`src/rtl/fp16_pkg.sv`:
```
// Shared FP16 field definitions, constants and operand classification.
package fp16_pkg;

    localparam int unsigned EXP_W  = 5;
    localparam int unsigned FRAC_W = 10;
    localparam int unsigned BIAS   = 15;

    localparam logic [15:0]      FP16_QNAN    = 16'h7E00;
    localparam logic [EXP_W-1:0] FP16_EXP_MAX = 5'h1F;

    typedef enum logic [1:0] {
        FP_ZERO,
        FP_NORMAL,
        FP_INF,
        FP_NAN
    } fp_class_e;

    typedef struct packed {
        logic              sign;
        logic [EXP_W-1:0]  exp;
        logic [FRAC_W-1:0] frac;
    } fp16_t;

    // Subnormals are flushed, so they classify as zero.
    function automatic fp_class_e fp16_classify(input fp16_t x);
        if (x.exp == FP16_EXP_MAX) begin
            return (x.frac == '0) ? FP_INF : FP_NAN;
        end else if (x.exp == '0) begin
            return FP_ZERO;
        end
        return FP_NORMAL;
    endfunction

    function automatic logic fp16_is_subnormal(input fp16_t x);
        return (x.exp == '0) && (x.frac != '0);
    endfunction

endpackage

```
`src/rtl/fp16_div_round_pack.sv`:
```
// Combinational round-to-nearest-even, range check and special-case packing
// of the raw restoring-division quotient.
module fp16_div_round_pack
    import fp16_pkg::*;
(
    input  logic [12:0]       q_i,
    input  logic              rem_nz_i,
    input  logic signed [6:0] exp_i,
    input  logic              sign_i,
    input  logic [1:0]        cls1_i,
    input  logic [1:0]        cls2_i,
    input  logic              ftz1_i,
    input  logic              ftz2_i,
    output logic [15:0]       result_c_o,
    output logic              overflow_c_o,
    output logic              zero_c_o,
    output logic              nan_c_o,
    output logic              prec_lost_c_o
);

    logic              nan_case;
    logic              inf_case;
    logic              zero_case;
    logic              ftz_lost;
    logic              guard;
    logic              sticky;
    logic              carry;
    logic [9:0]        frac_sel;
    logic [9:0]        frac_rnd;
    logic signed [6:0] e;

    always_comb begin
        result_c_o    = '0;
        overflow_c_o  = 1'b0;
        zero_c_o      = 1'b0;
        nan_c_o       = 1'b0;
        prec_lost_c_o = 1'b0;

        nan_case  = (cls1_i == FP_NAN) || (cls2_i == FP_NAN) ||
                    ((cls1_i == FP_ZERO) && (cls2_i == FP_ZERO)) ||
                    ((cls1_i == FP_INF) && (cls2_i == FP_INF));
        inf_case  = (cls1_i == FP_INF) || ((cls1_i == FP_NORMAL) && (cls2_i == FP_ZERO));
        zero_case = (cls1_i == FP_ZERO) || (cls2_i == FP_INF);
        // A flushed operand only matters when the other one does not already force the result.
        ftz_lost  = (ftz1_i && (cls2_i != FP_INF)) || (ftz2_i && (cls1_i != FP_INF));

        // Normalise: quotient lies in [0.5, 2), so at most one position of shift.
        if (q_i[12]) begin
            frac_sel = q_i[11:2];
            guard    = q_i[1];
            sticky   = q_i[0] | rem_nz_i;
            e        = exp_i;
        end else begin
            frac_sel = q_i[10:1];
            guard    = q_i[0];
            sticky   = rem_nz_i;
            e        = exp_i - 7'sd1;
        end

        {carry, frac_rnd} = {1'b0, frac_sel} + 11'(guard & (sticky | frac_sel[0]));
        if (carry) begin
            e = e + 7'sd1;
        end

        if (nan_case) begin
            result_c_o = FP16_QNAN;
            nan_c_o    = 1'b1;
        end else if (inf_case) begin
            result_c_o    = {sign_i, FP16_EXP_MAX, 10'h0};
            overflow_c_o  = 1'b1;
            prec_lost_c_o = ftz_lost;
        end else if (zero_case) begin
            result_c_o    = {sign_i, 15'h0};
            zero_c_o      = 1'b1;
            prec_lost_c_o = ftz_lost;
        end else if (e >= 7'sd31) begin
            result_c_o    = {sign_i, FP16_EXP_MAX, 10'h0};
            overflow_c_o  = 1'b1;
            prec_lost_c_o = 1'b1;
        end else if (e <= 7'sd0) begin
            result_c_o    = {sign_i, 15'h0};
            zero_c_o      = 1'b1;
            prec_lost_c_o = 1'b1;
        end else begin
            result_c_o    = {sign_i, e[4:0], frac_rnd};
            prec_lost_c_o = guard | sticky;
        end
    end

endmodule

```
`src/rtl/float_div_iterative.sv`:
```
// Iterative FP16 divider: one restoring-division quotient bit per cycle,
// valid/ready handshake on both sides, fixed latency for all operands.
module float_div_iterative
    import fp16_pkg::*;
#(
    parameter int unsigned QBITS = 13
) (
    input  logic        clk,
    input  logic        rst,
    input  logic        valid_in,
    output logic        ready_in,
    input  logic [15:0] num1,
    input  logic [15:0] num2,
    output logic        valid_out,
    input  logic        ready_out,
    output logic [15:0] result,
    output logic        overflow,
    output logic        zero,
    output logic        NaN,
    output logic        precisionLost
);

    localparam int unsigned      CNT_W    = $clog2(QBITS + 1);
    localparam logic [QBITS-1:0] LOW_MASK = (QBITS'(1) << (QBITS - 13)) - QBITS'(1);

    typedef enum logic [1:0] {
        S_IDLE,
        S_DIV,
        S_DONE
    } state_e;

    state_e            state_q, state_d;
    logic [CNT_W-1:0]  cnt_q, cnt_d;
    fp16_t             a_q, a_d, b_q, b_d;
    logic [11:0]       rem_q, rem_d;
    logic [QBITS-1:0]  q_q, q_d;
    logic signed [6:0] exp_q, exp_d;
    logic [15:0]       result_q, result_d;
    logic              ovf_q, ovf_d, zero_q, zero_d, nan_q, nan_d, pl_q, pl_d;
    logic              valid_out_q, valid_out_d, ready_in_q, ready_in_d;

    logic [11:0]       mb;
    logic              iter_bit;
    logic [11:0]       rem_sub;
    logic [11:0]       rem_iter;
    logic [QBITS-1:0]  q_iter;
    logic              rem_nz;
    fp_class_e         cls1, cls2;
    logic [15:0]       pk_result;
    logic              pk_ovf, pk_zero, pk_nan, pk_pl;

    // One restoring step: compare, conditionally subtract, shift.
    assign mb       = {1'b0, 1'b1, b_q.frac};
    assign iter_bit = (rem_q >= mb);
    assign rem_sub  = iter_bit ? (rem_q - mb) : rem_q;
    assign rem_iter = 12'({rem_sub, 1'b0});
    assign q_iter   = QBITS'({q_q, iter_bit});
    assign rem_nz   = (rem_iter != 12'd0) || ((q_iter & LOW_MASK) != '0);

    assign cls1 = fp16_classify(a_q);
    assign cls2 = fp16_classify(b_q);

    fp16_div_round_pack u_round_pack (
        .q_i           (q_iter[QBITS-1 -: 13]),
        .rem_nz_i      (rem_nz),
        .exp_i         (exp_q),
        .sign_i        (a_q.sign ^ b_q.sign),
        .cls1_i        (cls1),
        .cls2_i        (cls2),
        .ftz1_i        (fp16_is_subnormal(a_q)),
        .ftz2_i        (fp16_is_subnormal(b_q)),
        .result_c_o    (pk_result),
        .overflow_c_o  (pk_ovf),
        .zero_c_o      (pk_zero),
        .nan_c_o       (pk_nan),
        .prec_lost_c_o (pk_pl)
    );

    always_ff @(posedge clk or posedge rst) begin
        if (rst) begin
            state_q     <= S_IDLE;
            cnt_q       <= '0;
            a_q         <= '0;
            b_q         <= '0;
            rem_q       <= '0;
            q_q         <= '0;
            exp_q       <= '0;
            result_q    <= '0;
            ovf_q       <= 1'b0;
            zero_q      <= 1'b0;
            nan_q       <= 1'b0;
            pl_q        <= 1'b0;
            valid_out_q <= 1'b0;
            ready_in_q  <= 1'b1;
        end else begin
            state_q     <= state_d;
            cnt_q       <= cnt_d;
            a_q         <= a_d;
            b_q         <= b_d;
            rem_q       <= rem_d;
            q_q         <= q_d;
            exp_q       <= exp_d;
            result_q    <= result_d;
            ovf_q       <= ovf_d;
            zero_q      <= zero_d;
            nan_q       <= nan_d;
            pl_q        <= pl_d;
            valid_out_q <= valid_out_d;
            ready_in_q  <= ready_in_d;
        end
    end

    // Count 0 is a setup cycle; counts 1..QBITS each retire one quotient bit.
    always_comb begin
        state_d  = state_q;
        cnt_d    = cnt_q;
        a_d      = a_q;
        b_d      = b_q;
        rem_d    = rem_q;
        q_d      = q_q;
        exp_d    = exp_q;
        result_d = result_q;
        ovf_d    = ovf_q;
        zero_d   = zero_q;
        nan_d    = nan_q;
        pl_d     = pl_q;

        case (state_q)
            S_IDLE: begin
                if (valid_in && ready_in_q) begin
                    state_d = S_DIV;
                    a_d     = num1;
                    b_d     = num2;
                    cnt_d   = '0;
                end
            end
            S_DIV: begin
                if (cnt_q == '0) begin
                    rem_d = {1'b0, 1'b1, a_q.frac};
                    q_d   = '0;
                    exp_d = $signed({2'b00, a_q.exp}) - $signed({2'b00, b_q.exp})
                            + $signed(7'(BIAS));
                    cnt_d = CNT_W'(1);
                end else begin
                    rem_d = rem_iter;
                    q_d   = q_iter;
                    cnt_d = cnt_q + CNT_W'(1);
                    if (cnt_q == CNT_W'(QBITS)) begin
                        state_d  = S_DONE;
                        cnt_d    = '0;
                        result_d = pk_result;
                        ovf_d    = pk_ovf;
                        zero_d   = pk_zero;
                        nan_d    = pk_nan;
                        pl_d     = pk_pl;
                    end
                end
            end
            S_DONE: begin
                if (ready_out) begin
                    state_d = S_IDLE;
                end
            end
            default: state_d = S_IDLE;
        endcase

        valid_out_d = (state_d == S_DONE);
        ready_in_d  = (state_d == S_IDLE);
    end

    assign ready_in      = ready_in_q;
    assign valid_out     = valid_out_q;
    assign result        = result_q;
    assign overflow      = ovf_q;
    assign zero          = zero_q;
    assign NaN           = nan_q;
    assign precisionLost = pl_q;

endmodule

```
`config.mk`:
```
export PLATFORM = asap7
export DESIGN_NAME = float_div_iterative
export DESIGN_NICKNAME = d
export VERILOG_FILES = /design/src/rtl/fp16_pkg.sv /design/src/rtl/fp16_div_round_pack.sv /design/src/rtl/float_div_iterative.sv
export SDC_FILE = /design/constraint.sdc
export NUM_CORES = 1
export LEC_CHECK = 0
export ABC_AREA = 1
export BUFFER_PORTS_ARGS = -buffer_cell BUFx2_ASAP7_75t_R
export CORE_UTILIZATION = 45
export CORNER = BC
export CTS_CLUSTER_DIAMETER = 15
export DETAILED_ROUTE_END_ITERATION = 10
export GPL_ROUTABILITY_DRIVEN = 0
export GPL_TIMING_DRIVEN = 0
export SLEW_MARGIN = 20
export SYNTH_ARGS = -nofsm -noshare
export SYNTH_HDL_FRONTEND = slang
export SYNTH_SLANG_ARGS = --single-unit
```
`constraint.sdc`:
```
# times in ps, capacitances in fF
create_clock -name clk -period 375 [get_ports clk]
set_input_delay 37.5 -clock clk [delete_from_list [all_inputs] [get_ports clk]]
set_output_delay 37.5 -clock clk [all_outputs]
set_load 3 [all_outputs]
```
==> metrics.md, run 1 <==
| Metric | Value |
|---|---|
| Layout Nets | `985` |
| N_diodes | `0` |
| Max Buffers Root-to-Sink | `2` |
| ANT nets after route | `0` |
| Die footprint | `275 µm²` |
| Critical path, cell by cell | `INVx1 > NOR2x1 > FAx1 > NAND2x1 > INVx1 > OAI21x1 > NOR2x1 > OAI21x1 > AOI21x1 > NAND3x1 > BUFx3 > NAND2x1 > NAND2x1 > NAND3x1 > OAI21x1 > NOR3x1 > OAI21x1` |
| Endpoints failing setup | `0` |
| Crit-path most repeated cell | `OAI21x1` |
| Critical Path Fanout Max | `6` |
| Site row count | `53` |
| Relative slew slack | `76.9%` |
| Ys async rst share | `100%` |
| Number of global-route vias before repair | `6221` |
| Hold_ws | `6.28 ps` |
| CP bufs+invs | `3` |
| Largest net degree at the start of global routing | `42` |
| WL M4 | `105 µm` |
| First-pass GRT wire length | `2.95 mm` |
| Slowest stage cell, crit path | `DFFASRHQNx1` |
| Crit path arrival time | `395 ps` |
| Power Density | `28500 mW/mm²` |
| Maximum VDD drop | `5.79 mV` |
| # IOs | `58` |
| Most frequent cell after synthesis | `INVx1` |
| Fin crit period | `360 ps` |
| Hold path cells | `3` |
| Initial core utilization | `46.0%` |
| Max frequency | `2780 MHz` |
| Post-DP HPWL | `1.43 mm` |
| CP peak stage delay | `51 ps` |
| Die Y-Extent | `16.6 µm` |
| Via density | `6.24` |
| Final worst-path cycle share | `96.1%` |
| Hold path endpoint | `state_q[1]` |
| Post-Syn Area | `95.7 µm²` |
| Design Area, Final | `113 µm²` |
| WL M2 | `726 µm` |
| Power Total | `3230 µW` |
| Number of DRC markers in iteration 0 | `121` |
| Fraction of final layout cells sized beyond drive strength 1 | `24.9%` |
| Area contributors post-synth | `DFFASRHQNx1 36%, NOR2x1 9.9%, NAND2x1 7.3%, INVx1 5.9%, AO21x1 5.8%` |
| Area share of the largest cell type after synthesis | `35.7%` |
| Total global-route track usage | `8.06%` |
| First-pass iteration count of the detailed router | `3` |
| Yosys cell types | `39` |
| Input/output buffers | `57` |
| Worst slew pin tran | `73.9 ps` |
| Min-delay src | `ready_out` |
| CTS Buf Count | `9` |
| Post-synthesis sequential area ratio | `35.7%` |
| End-of-flow core utilization | `54.4%` |
| Syn. warnings | `1` |
| Mean Syn Cell Area | `0.130 µm²` |
| Static Leak | `0.0591 µW` |
| Setup slack, reg-to-reg | `15 ps` |
| Synth top cells by count | `128 x INVx1, 108 x NOR2x1, 90 x DFFASRHQNx1` |
| Primary FF master, synth | `DFFASRHQNx1` |
| R2R Path End | `precisionLost` |
| Critical path class | `reg -> reg` |
| GRT overflow | `0` |
| Core area | `208 µm²` |
| CTS Root Cell | `BUFx4` |
| Slew Viols, Final | `0` |
| CTS Sinks | `90` |
| TritonCTS clock tree | `done` |
| Worst-path clk slew | `20 ps` |
| Worst-Skew Late Latency | `49 ps` |
| Crit. End Element | `register` |
| Area Growth Syn to Fin | `18.2%` |
| Number of synthesized register bits | `90` |
| Clock skew | `3.57 ps` |
| Worst r2r path cells | `17` |
| Dpl cell area | `107 µm²` |
| Req. time, crit path | `410 ps` |
| Yosys top cell by area | `DFFASRHQNx1` |
| CP top delay family | `simple AND/OR/NAND/NOR gates` |
| Max-cap violations | `0` |
| Vias post-DR | `6574` |
| WL/cell | `1.71 µm` |
| Outcome | `finished clean` |
| Final hold vios | `0` |
| Routed wl M3 | `931 µm` |
| Mapped Cells | `735` |
| Residual DRC count | `0` |
| Drt total wl | `1.80 mm` |
| Worst Hold Class | `in -> reg` |
| H-tree depth reported by CTS | `3` |
| Die Wd | `16.6 µm` |
| FF-to-FF Start | `rem_q[0]` |
| Startpoint types | `register` |
[tightest hold or removal path, cell delays in order]
cell	delay, ps
BUFx2	10
INVx1	4
AO21x1	17
[cell families (layout without fill, tap and decap cells)]
kind of cell | count (synthesis) | after routing | synth area share, %
DFF | 90 | 90 | 35.7
AOI/OAI and AO/OA | 181 | 181 | 20.7
other | 1 | 90 | 0.0457
buffers and inverters | 154 | 277 | 8.43
xor gates and xnor gates | 43 | 43 | 7.27
and+or+nand+nor | 261 | 262 | 26.9
adders and majority gates | 5 | 5 | 0.991
[where the power goes]
group          internal (µW)  leakage [µW]  switching, µW  total (µW)
logic                    997        0.0479           1270        2260
clock network           85.3       0.00111            120         205
registers                578        0.0101            180         758
total                   1660        0.0591           1570        3230
[timing repair]
| action | in CTS | in global routing |
|---|---|---|
| setup buffers | 0 | 17 |
| hold buffers | 33 | 0 |
| endpoints found under the setup margin | 0 | 15 |
| hold endpoints to repair | 39 | 0 |
| gates resized for setup | 0 | 0 |
[area by class of cell]
cell class	instances	area [µm²]
inverters	128	5.63
flip-flops and latches	90	34.1
well taps	106	3.09
multi-input cells	491	53.6
fillers	1133	94.8
clock inverters	2	0.160
plain buffers	26	2.46
tie cells	90	3.94
clock buffers	12	1.30
repair buffers	109	8.81
[flip-flops by register name, summed over array words and instances (netlist names)]
signal and count:
result 16, rem_q 12, precisionLost 1, b_q 16, exp_q 7, state_q 2
a_q 16, q_q 12, NaN 1, cnt_q 4, ready_in 1, zero 1
overflow 1
[routing by layer]
metal | track usage [%] | vias up | share of wire, %
M1 | - | 2655 | -
M7 | 0 | - | 0
M4 | 1.66 | 34 | 5.8
M2 | 18.6 | 3652 | 40
M3 | 16.9 | 233 | 52
M6 | 0 | 0 | 0
M5 | 1.95 | 0 | 2.0
[layout by cell type (no fill, tap or decap), drive strengths merged, types with 2 or more instances in the layout]
master     Yosys  final
OAI21         43     43
TIEHI          1     90
DFFASRHQN     90     90
OR5            3      3
NOR3           5      5
AO21          63     63
INV          128    130
OR4            2      2
AND4           6      6
OAI22          3      3
FA             4      4
AND3           7      7
AND2          18     18
NOR2         113    113
OA21          12     12
AND5           3      3
XOR2          33     33
AO221          8      8
AOI22          3      3
AO22          15     15
BUF           26    147
NAND2         88     88
AOI21         32     32
NAND3         15     16
XNOR2         10     10
[through the flow]
step                      cells  setup slack [ps]  setup TNS (ps)
final                      1054              14.7               0
after global routing       1054           -0.0291         -0.0291
after CTS                  1036              2.10               0
after detailed placement    989              6.01               0
after global placement      987              6.75               0
after floorplan             824              40.4               0
[worst max path at each step]
stage	from	endpoint	cells past startpoint	slack, ps
final	rem_q[0]	precisionLost	17	15
after global routing	rem_q[0]	result[8]	16	-0.03
after detailed placement	rem_q[0]	result[4]	16	6
after CTS	rem_q[0]	result[4]	16	2
after global placement	rem_q[0]	result[5]	16	7
after floorplan	rem_q[0]	result[0]	16	40
Power figures use the tool's default switching activity.
==> inputs of run 2 (changes only) <==
ABC_AREA = default   (was 1)
==> run 2 against run 1 <==
Final cell count fell by 9.5%. Critical path type unchanged. Worst hold slack got worse by 2.6 ps. Register-to-register slack improved by 4 ps. Sequential share of layout area rose by 1.7 points. Clock skew rose by 1.4 ps. Maximum frequency rose by 1.2%. Synthesized area fell by 5.1%. Setup slack improved by 4.2 ps. Critical path depth fell by 5. Core utilization fell by 0.55 points. Critical endpoint is now result[13]. Flip-flop and latch count did not move. Combinational power fell by 12%.
==> metrics.md, run 2 <==
| Metric | Value |
|---|---|
| ANT nets after route | `0` |
| Endpoints failing setup | `0` |
| Core area | `199 µm²` |
| Layout Nets | `885` |
| Vias post-DR | `6586` |
| Most frequent cell after synthesis | `DFFASRHQNx1` |
| Yosys cell types | `45` |
| Internal Power | `1660 µW` |
| Mapped Cells | `653` |
| Worst-Skew Late Latency | `52 ps` |
| N_diodes | `0` |
| Area share of the largest cell type after synthesis | `37.6%` |
| Slew Viols, Final | `0` |
| Setup Buffers After CTS | `0` |
| Syn. warnings | `1` |
| R2R Path End | `result[13]` |
| Area Growth Syn to Fin | `17.9%` |
| Post-Syn Area | `90.7 µm²` |
| Die Wd | `16.2 µm` |
| Crit path arrival time | `393 ps` |
| Most common cell after layout, fill and taps aside | `BUFx2` |
| CTS Sinks | `90` |
| Yosys top cell by area | `DFFASRHQNx1` |
| Req. time, crit path | `412 ps` |
| Ys async rst share | `100%` |
| CTS Root Cell | `BUFx4` |
| Worst Hold Class | `in -> reg` |
| RSZ-0062 raised after global routing | `no` |
| Power Density | `27600 mW/mm²` |
| Final worst-path cycle share | `95.0%` |
| Synth top cells by count | `90 x DFFASRHQNx1, 69 x INVx1, 64 x NAND2x1` |
| Filler cells | `1080` |
| Crit. End Element | `register` |
| Total global-route track usage | `9.04%` |
| Die Y-Extent | `16.2 µm` |
| Via density | `6.90` |
| Area contributors post-synth | `DFFASRHQNx1 38%, NAND2x1 6.2%, XNOR2x2 5.5%, OA21x2 5.4%, AO21x1 4.4%` |
| Relative slew slack | `76.5%` |
| Critical Path Fanout Max | `9` |
| Critical Path Start | `b_q[0]` |
| Sw frac | `43.6%` |
| Worst slew pin tran | `75.2 ps` |
| Setup slack, reg-to-reg | `19 ps` |
| Post-DP HPWL | `1.49 mm` |
| Number of synthesized register bits | `90` |
| Worst-path clk slew | `25 ps` |
| Static Leak | `0.0560 µW` |
| Mean Syn Cell Area | `0.139 µm²` |
| Fin cells | `954` |
| WL/cell | `2.01 µm` |
| # IOs | `58` |
| Clock skew | `4.96 ps` |
| Input/output buffers | `57` |
| Max Buffers Root-to-Sink | `2` |
| Comb power frac | `67.2%` |
| Clock Power Share | `7.5%` |
| FF-to-FF Start | `b_q[0]` |
| CTS Buf Count | `9` |
| First-pass iteration count of the detailed router | `4` |
| First-pass GRT wire length | `3.09 mm` |
| Primary FF master, synth | `DFFASRHQNx1` |
| Largest net degree at the start of global routing | `38` |
| Site row count | `52` |
| Startpoint types | `register` |
| Max frequency | `2810 MHz` |
| Residual DRC count | `0` |
| GRT overflow | `0` |
| Commonest cells after routing, fill and taps aside | `119 x BUFx2, 90 x DFFASRHQNx1, 90 x TIEHIx1` |
| Worst r2r path cells | `12` |
| Setup TNS | `0 ps` |
| Fin crit period | `356 ps` |
| Place WS | `28.6 ps` |
| Initial core utilization | `45.7%` |
| Outcome | `finished clean` |
| Die footprint | `262 µm²` |
| Post-synthesis sequential area ratio | `37.6%` |
| Final hold vios | `0` |
| Power Total | `2950 µW` |
| Maximum VDD drop | `6.79 mV` |
| CP endpoint | `result[13]` |
| Max-cap violations | `0` |
| Final worst slack | `18.8 ps` |
| P_sw | `1290 µW` |
| Critical path class | `reg -> reg` |
| TritonCTS clock tree | `done` |
| DP Cell Count | `905` |
| Drt total wl | `1.92 mm` |
| Number of global-route vias before repair | `6207` |
| Fraction of final layout cells sized beyond drive strength 1 | `36.2%` |
| Number of DRC markers in iteration 0 | `180` |
| Seq pwr share | `25.3%` |
| H-tree depth reported by CTS | `3` |
==> run 2: cell type report <==
class / instances / area (µm²) / share of cell area, %
inverter: 71 / 3.16 / 2.96
timing repair buffer: 92 / 7.20 / 6.73
clock inverter: 7 / 1.17 / 1.09
clock buffer: 9 / 0.919 / 0.859
multi-input combinational: 455 / 50.5 / 47.2
tap: 104 / 3.03 / 2.83
sequential: 90 / 34.1 / 31.9
buffer: 36 / 2.93 / 2.74
tie: 90 / 3.94 / 3.68
==> run 2: cell families after synthesis <==
logic type / share of synthesized area (%)
other: 0.0482
adders and majority gates: 1.19
and+or+nand+nor: 21.1
DFF: 37.6
xor gates and xnor gates: 7.50
buffers and inverters: 6.68
AOI/OAI and AO/OA: 25.8
==> run 2: what timing repair did <==
action	4_1_cts	5_1_grt
resized for setup	0	0
hold buffers	33	0
hold endpoints to repair	54	0
==> run 2: power groups by stage <==
stage	logic [µW]	registers, µW	clock network [µW]
6_report	1980	747	222
5_1_grt	2070	759	236
2_1_floorplan	1770	734	0
3_3_place_gp	1950	761	0
4_1_cts	1980	747	225
3_5_place_dp	1970	758	0
==> run 2: worst min path at each step <==
stage / cells past startpoint / to / from / slack (ps)
5_1_grt: 3 / state_q[1] / ready_out / 3
3_3_place_gp: 1 / result[6] / result[6] / 39
6_report: 3 / state_q[1] / ready_out / 4
3_5_place_dp: 1 / result[6] / result[6] / 40
2_1_floorplan: 1 / result[6] / result[6] / 37
4_1_cts: 3 / state_q[1] / ready_out / 2
==> run 2: routing by layer <==
| metal | wire [µm] | part of all wire [%] | vias to the layer above | track usage (%) |
|---|---|---|---|---|
| M6 | 0 | 0 | 0 | 0 |
| M2 | 822 | 43 | 3722 | 22.4 |
| M7 | 0 | 0 | - | 0 |
| M1 | - | - | 2532 | - |
| M3 | 930 | 48 | 302 | 17.8 |
| M4 | 136 | 7.1 | 30 | 2.15 |
| M5 | 31 | 1.6 | 0 | 1.82 |
==> run 2: stage by stage <==
| stage | utilization (%) | hold slack (ps) | instance area, µm² |
|---|---|---|---|
| after floorplan | - | 37.3 | 94.6 |
| after global placement | 51.3 | 39.1 | 102 |
| after detailed placement | 51.6 | 39.9 | 102 |
| after CTS | 53.9 | 1.88 | 107 |
| after global routing | 53.9 | 2.84 | 107 |
| final | 53.9 | 3.71 | 107 |
==> run 2: critical path, stage by stage (launching register included) <==
cell         delay (ps)
DFFASRHQNx1          56
INVx1                12
AND2x2               18
FAx1                 24
MAJx2                24
OA211x2              21
OAI21x1              20
OAI21x1              34
AND3x1               32
AO32x2               27
OA31x2               28
AO211x2              22
OA211x2              19
==> inputs of run 3 (changes only) <==
ABC_AREA = 1   (was default)
BUFFER_PORTS_ARGS = default   (was -buffer_cell BUFx2_ASAP7_75t_R)
DONT_BUFFER_PORTS = 1   (was default)
==> run 3 against run 2 <==
Clock skew shrank 1.2 ps. Final area grew 4.2%. First-iteration DRC count shrank 43%. Final cell count grew 8.3%. Power grew 11%. Count of clock-buffer cells in the layout grew 2. Non-clock buffer count shrank 14. Flip-flop and latch count is the same. Clock power shrank 4%. Highest routed layer unchanged.
==> metrics.md, run 3 (synthesis gave the netlist of run 1 again) <==
| Metric | Value |
|---|---|
| Outcome | `finished clean` |
| Area Growth Syn to Fin | `16.6%` |
| Max-cap violations | `0` |
| Filler cells | `1079` |
| TritonCTS clock tree | `done` |
| # IOs | `58` |
| Number of DRC markers in iteration 0 | `103` |
| Post-DP HPWL | `1.43 mm` |
| Layout Nets | `963` |
| Setup slack, reg-to-reg | `17 ps` |
| CTS Sinks | `90` |
| Hold path endpoint | `state_q[1]` |
| Max Buffers Root-to-Sink | `2` |
| Slew Viols, Final | `0` |
| CTS Buf Count | `9` |
| Worst-path clk slew | `22 ps` |
| Vias post-DR | `6595` |
| Critical Path Fanout Max | `9` |
| Startpoint types | `register` |
| Commonest cells after routing, fill and taps aside | `127 x INVx1, 108 x NOR2x1, 90 x DFFASRHQNx1, 90 x TIEHIx1, 85 x BUFx2` |
| Die Y-Extent | `16.6 µm` |
| CP peak stage delay | `51 ps` |
| Power Density | `29400 mW/mm²` |
| End-of-flow core utilization | `53.6%` |
| Worst Hold Class | `in -> reg` |
| Endpoints failing setup | `0` |
| N_diodes | `0` |
| Crit-path most repeated cell | `AOI21x1` |
| CP top delay family | `simple AND/OR/NAND/NOR gates` |
| GRT overflow | `0` |
| CP bufs+invs | `2` |
| First-pass iteration count of the detailed router | `4` |
| Worst-Skew Late Latency | `49 ps` |
| Maximum VDD drop | `5.69 mV` |
| Fin crit period | `358 ps` |
| Residual DRC count | `0` |
| Final worst-path cycle share | `95.5%` |
| Clock skew | `3.71 ps` |
| Input/output buffers | `0` |
| Die footprint | `275 µm²` |
| Relative slew slack | `79.6%` |
| Hold path cells | `3` |
| Final worst slack | `16.9 ps` |
| Crit path arrival time | `401 ps` |
| Number of global-route vias before repair | `6245` |
| Worst r2r path cells | `16` |
| First-pass GRT wire length | `3.00 mm` |
| CTS Root Cell | `BUFx4` |
| Fraction of final layout cells sized beyond drive strength 1 | `23.3%` |
| Min-delay src | `ready_out` |
| Total global-route track usage | `8.25%` |
| Slowest stage cell, crit path | `DFFASRHQNx1` |
| Critical path, cell by cell | `INVx1 > NOR2x1 > FAx1 > NAND2x1 > AOI21x1 > NAND2x2 > AOI21x1 > OAI21x1 > NOR2x2 > BUFx3 > AOI21x1 > NOR2x1 > AOI21x1 > AOI21x1 > NAND3x2 > OAI21x1` |
| Critical path class | `reg -> reg` |
| Setup TNS | `0 ps` |
| R2R Path End | `result[5]` |
| Initial core utilization | `46.0%` |
| Req. time, crit path | `418 ps` |
| Drt total wl | `1.84 mm` |
| Max frequency | `2790 MHz` |
| Core area | `208 µm²` |
| Via density | `6.38` |
| Cts repair resizes | `0` |
| Worst slew pin tran | `65.2 ps` |
| WL/cell | `1.78 µm` |
| ANT nets after route | `0` |
| Site row count | `53` |
| Static Leak | `0.0579 µW` |
| Die Wd | `16.6 µm` |
| H-tree depth reported by CTS | `3` |
| FF-to-FF Start | `rem_q[0]` |
| Final hold vios | `0` |
| Most common cell after layout, fill and taps aside | `INVx1` |
| Largest net degree at the start of global routing | `38` |
| Crit. End Element | `register` |
| Place WS | `4.26 ps` |
-- run 3: cell types whose count changed in the layout (fill, tap and decap cells not counted), moves of 14 or more --
cell,delta
XOR2x2,+24
INVx1,+59
OA21x2,-36
XNOR2x2,-22
AOI21x1,+20
OR3x1,-39
BUFx3,+19
AO21x1,+17
NOR2x1,+91
AND3x1,-14
BUFx2,-34
OA211x2,-16
NAND2x1,+16
OAI21x1,+18
-- run 3: how the worst max path moves through the flow --
stage / from / endpoint / slack [ps] / cells after the start
2_1_floorplan: rem_q[0] / result[0] / 40 / 16
4_1_cts: rem_q[0] / result[7] / 0.8 / 16
5_1_grt: rem_q[0] / result[5] / -0.3 / 18
6_report: rem_q[0] / result[5] / 17 / 16
3_5_place_dp: rem_q[0] / result[5] / 4 / 16
3_3_place_gp: rem_q[0] / result[5] / 7 / 16
-- run 3: tightest hold or removal path: cells and delay by family --
kind	cells	cell delay, ps
AO/OA/AOI/OAI	1	16
buffers and inverters	2	14
-- run 3: power breakdown --
part	total, µW	switching [µW]	internal (µW)
sequential	759	181	578
clock	214	127	87.5
combinational	2300	1270	1030
total	3270	1580	1690
-- run 3: what timing repair did --
action | CTS | global route
hold buffers | 68 | 0
setup buffers | 0 | 18
setup endpoints to repair | 0 | 15
endpoints found under the hold margin | 58 | 0
-- run 3: cell type report --
cell class	count	area, µm²	share of cell area, %
tie	90	3.94	3.53
timing repair buffer	88	7.23	6.49
clock inverter	4	0.321	0.288
multi-input combinational	490	53.4	47.9
inverter	128	5.63	5.05
clock buffer	11	1.27	1.14
sequential	90	34.1	30.6
tap	106	3.09	2.77
buffer	26	2.46	2.21
-- run 3: layer usage --
layer	wire length [µm]	part of all wire, %	up-vias	track usage, %
M5	39	2.1	0	1.79
M7	0	0	-	0
M3	942	51	282	17.1
M1	-	-	2608	-
M4	132	7.2	39	2.11
M2	722	39	3666	19.1
M6	0	0	0	0
-- run 3: per-stage QoR --
step | hold WS (ps) | area (µm²) | power (µW) | cells
after detailed placement | 35.7 | 103 | 2970 | 932
after floorplan | 38.1 | 99.6 | 2770 | 824
after global placement | 39.3 | 103 | 2950 | 930
after CTS | 3.33 | 110 | 3270 | 1015
final | 5.04 | 111 | 3270 | 1033
after global routing | 2.04 | 111 | 3410 | 1033
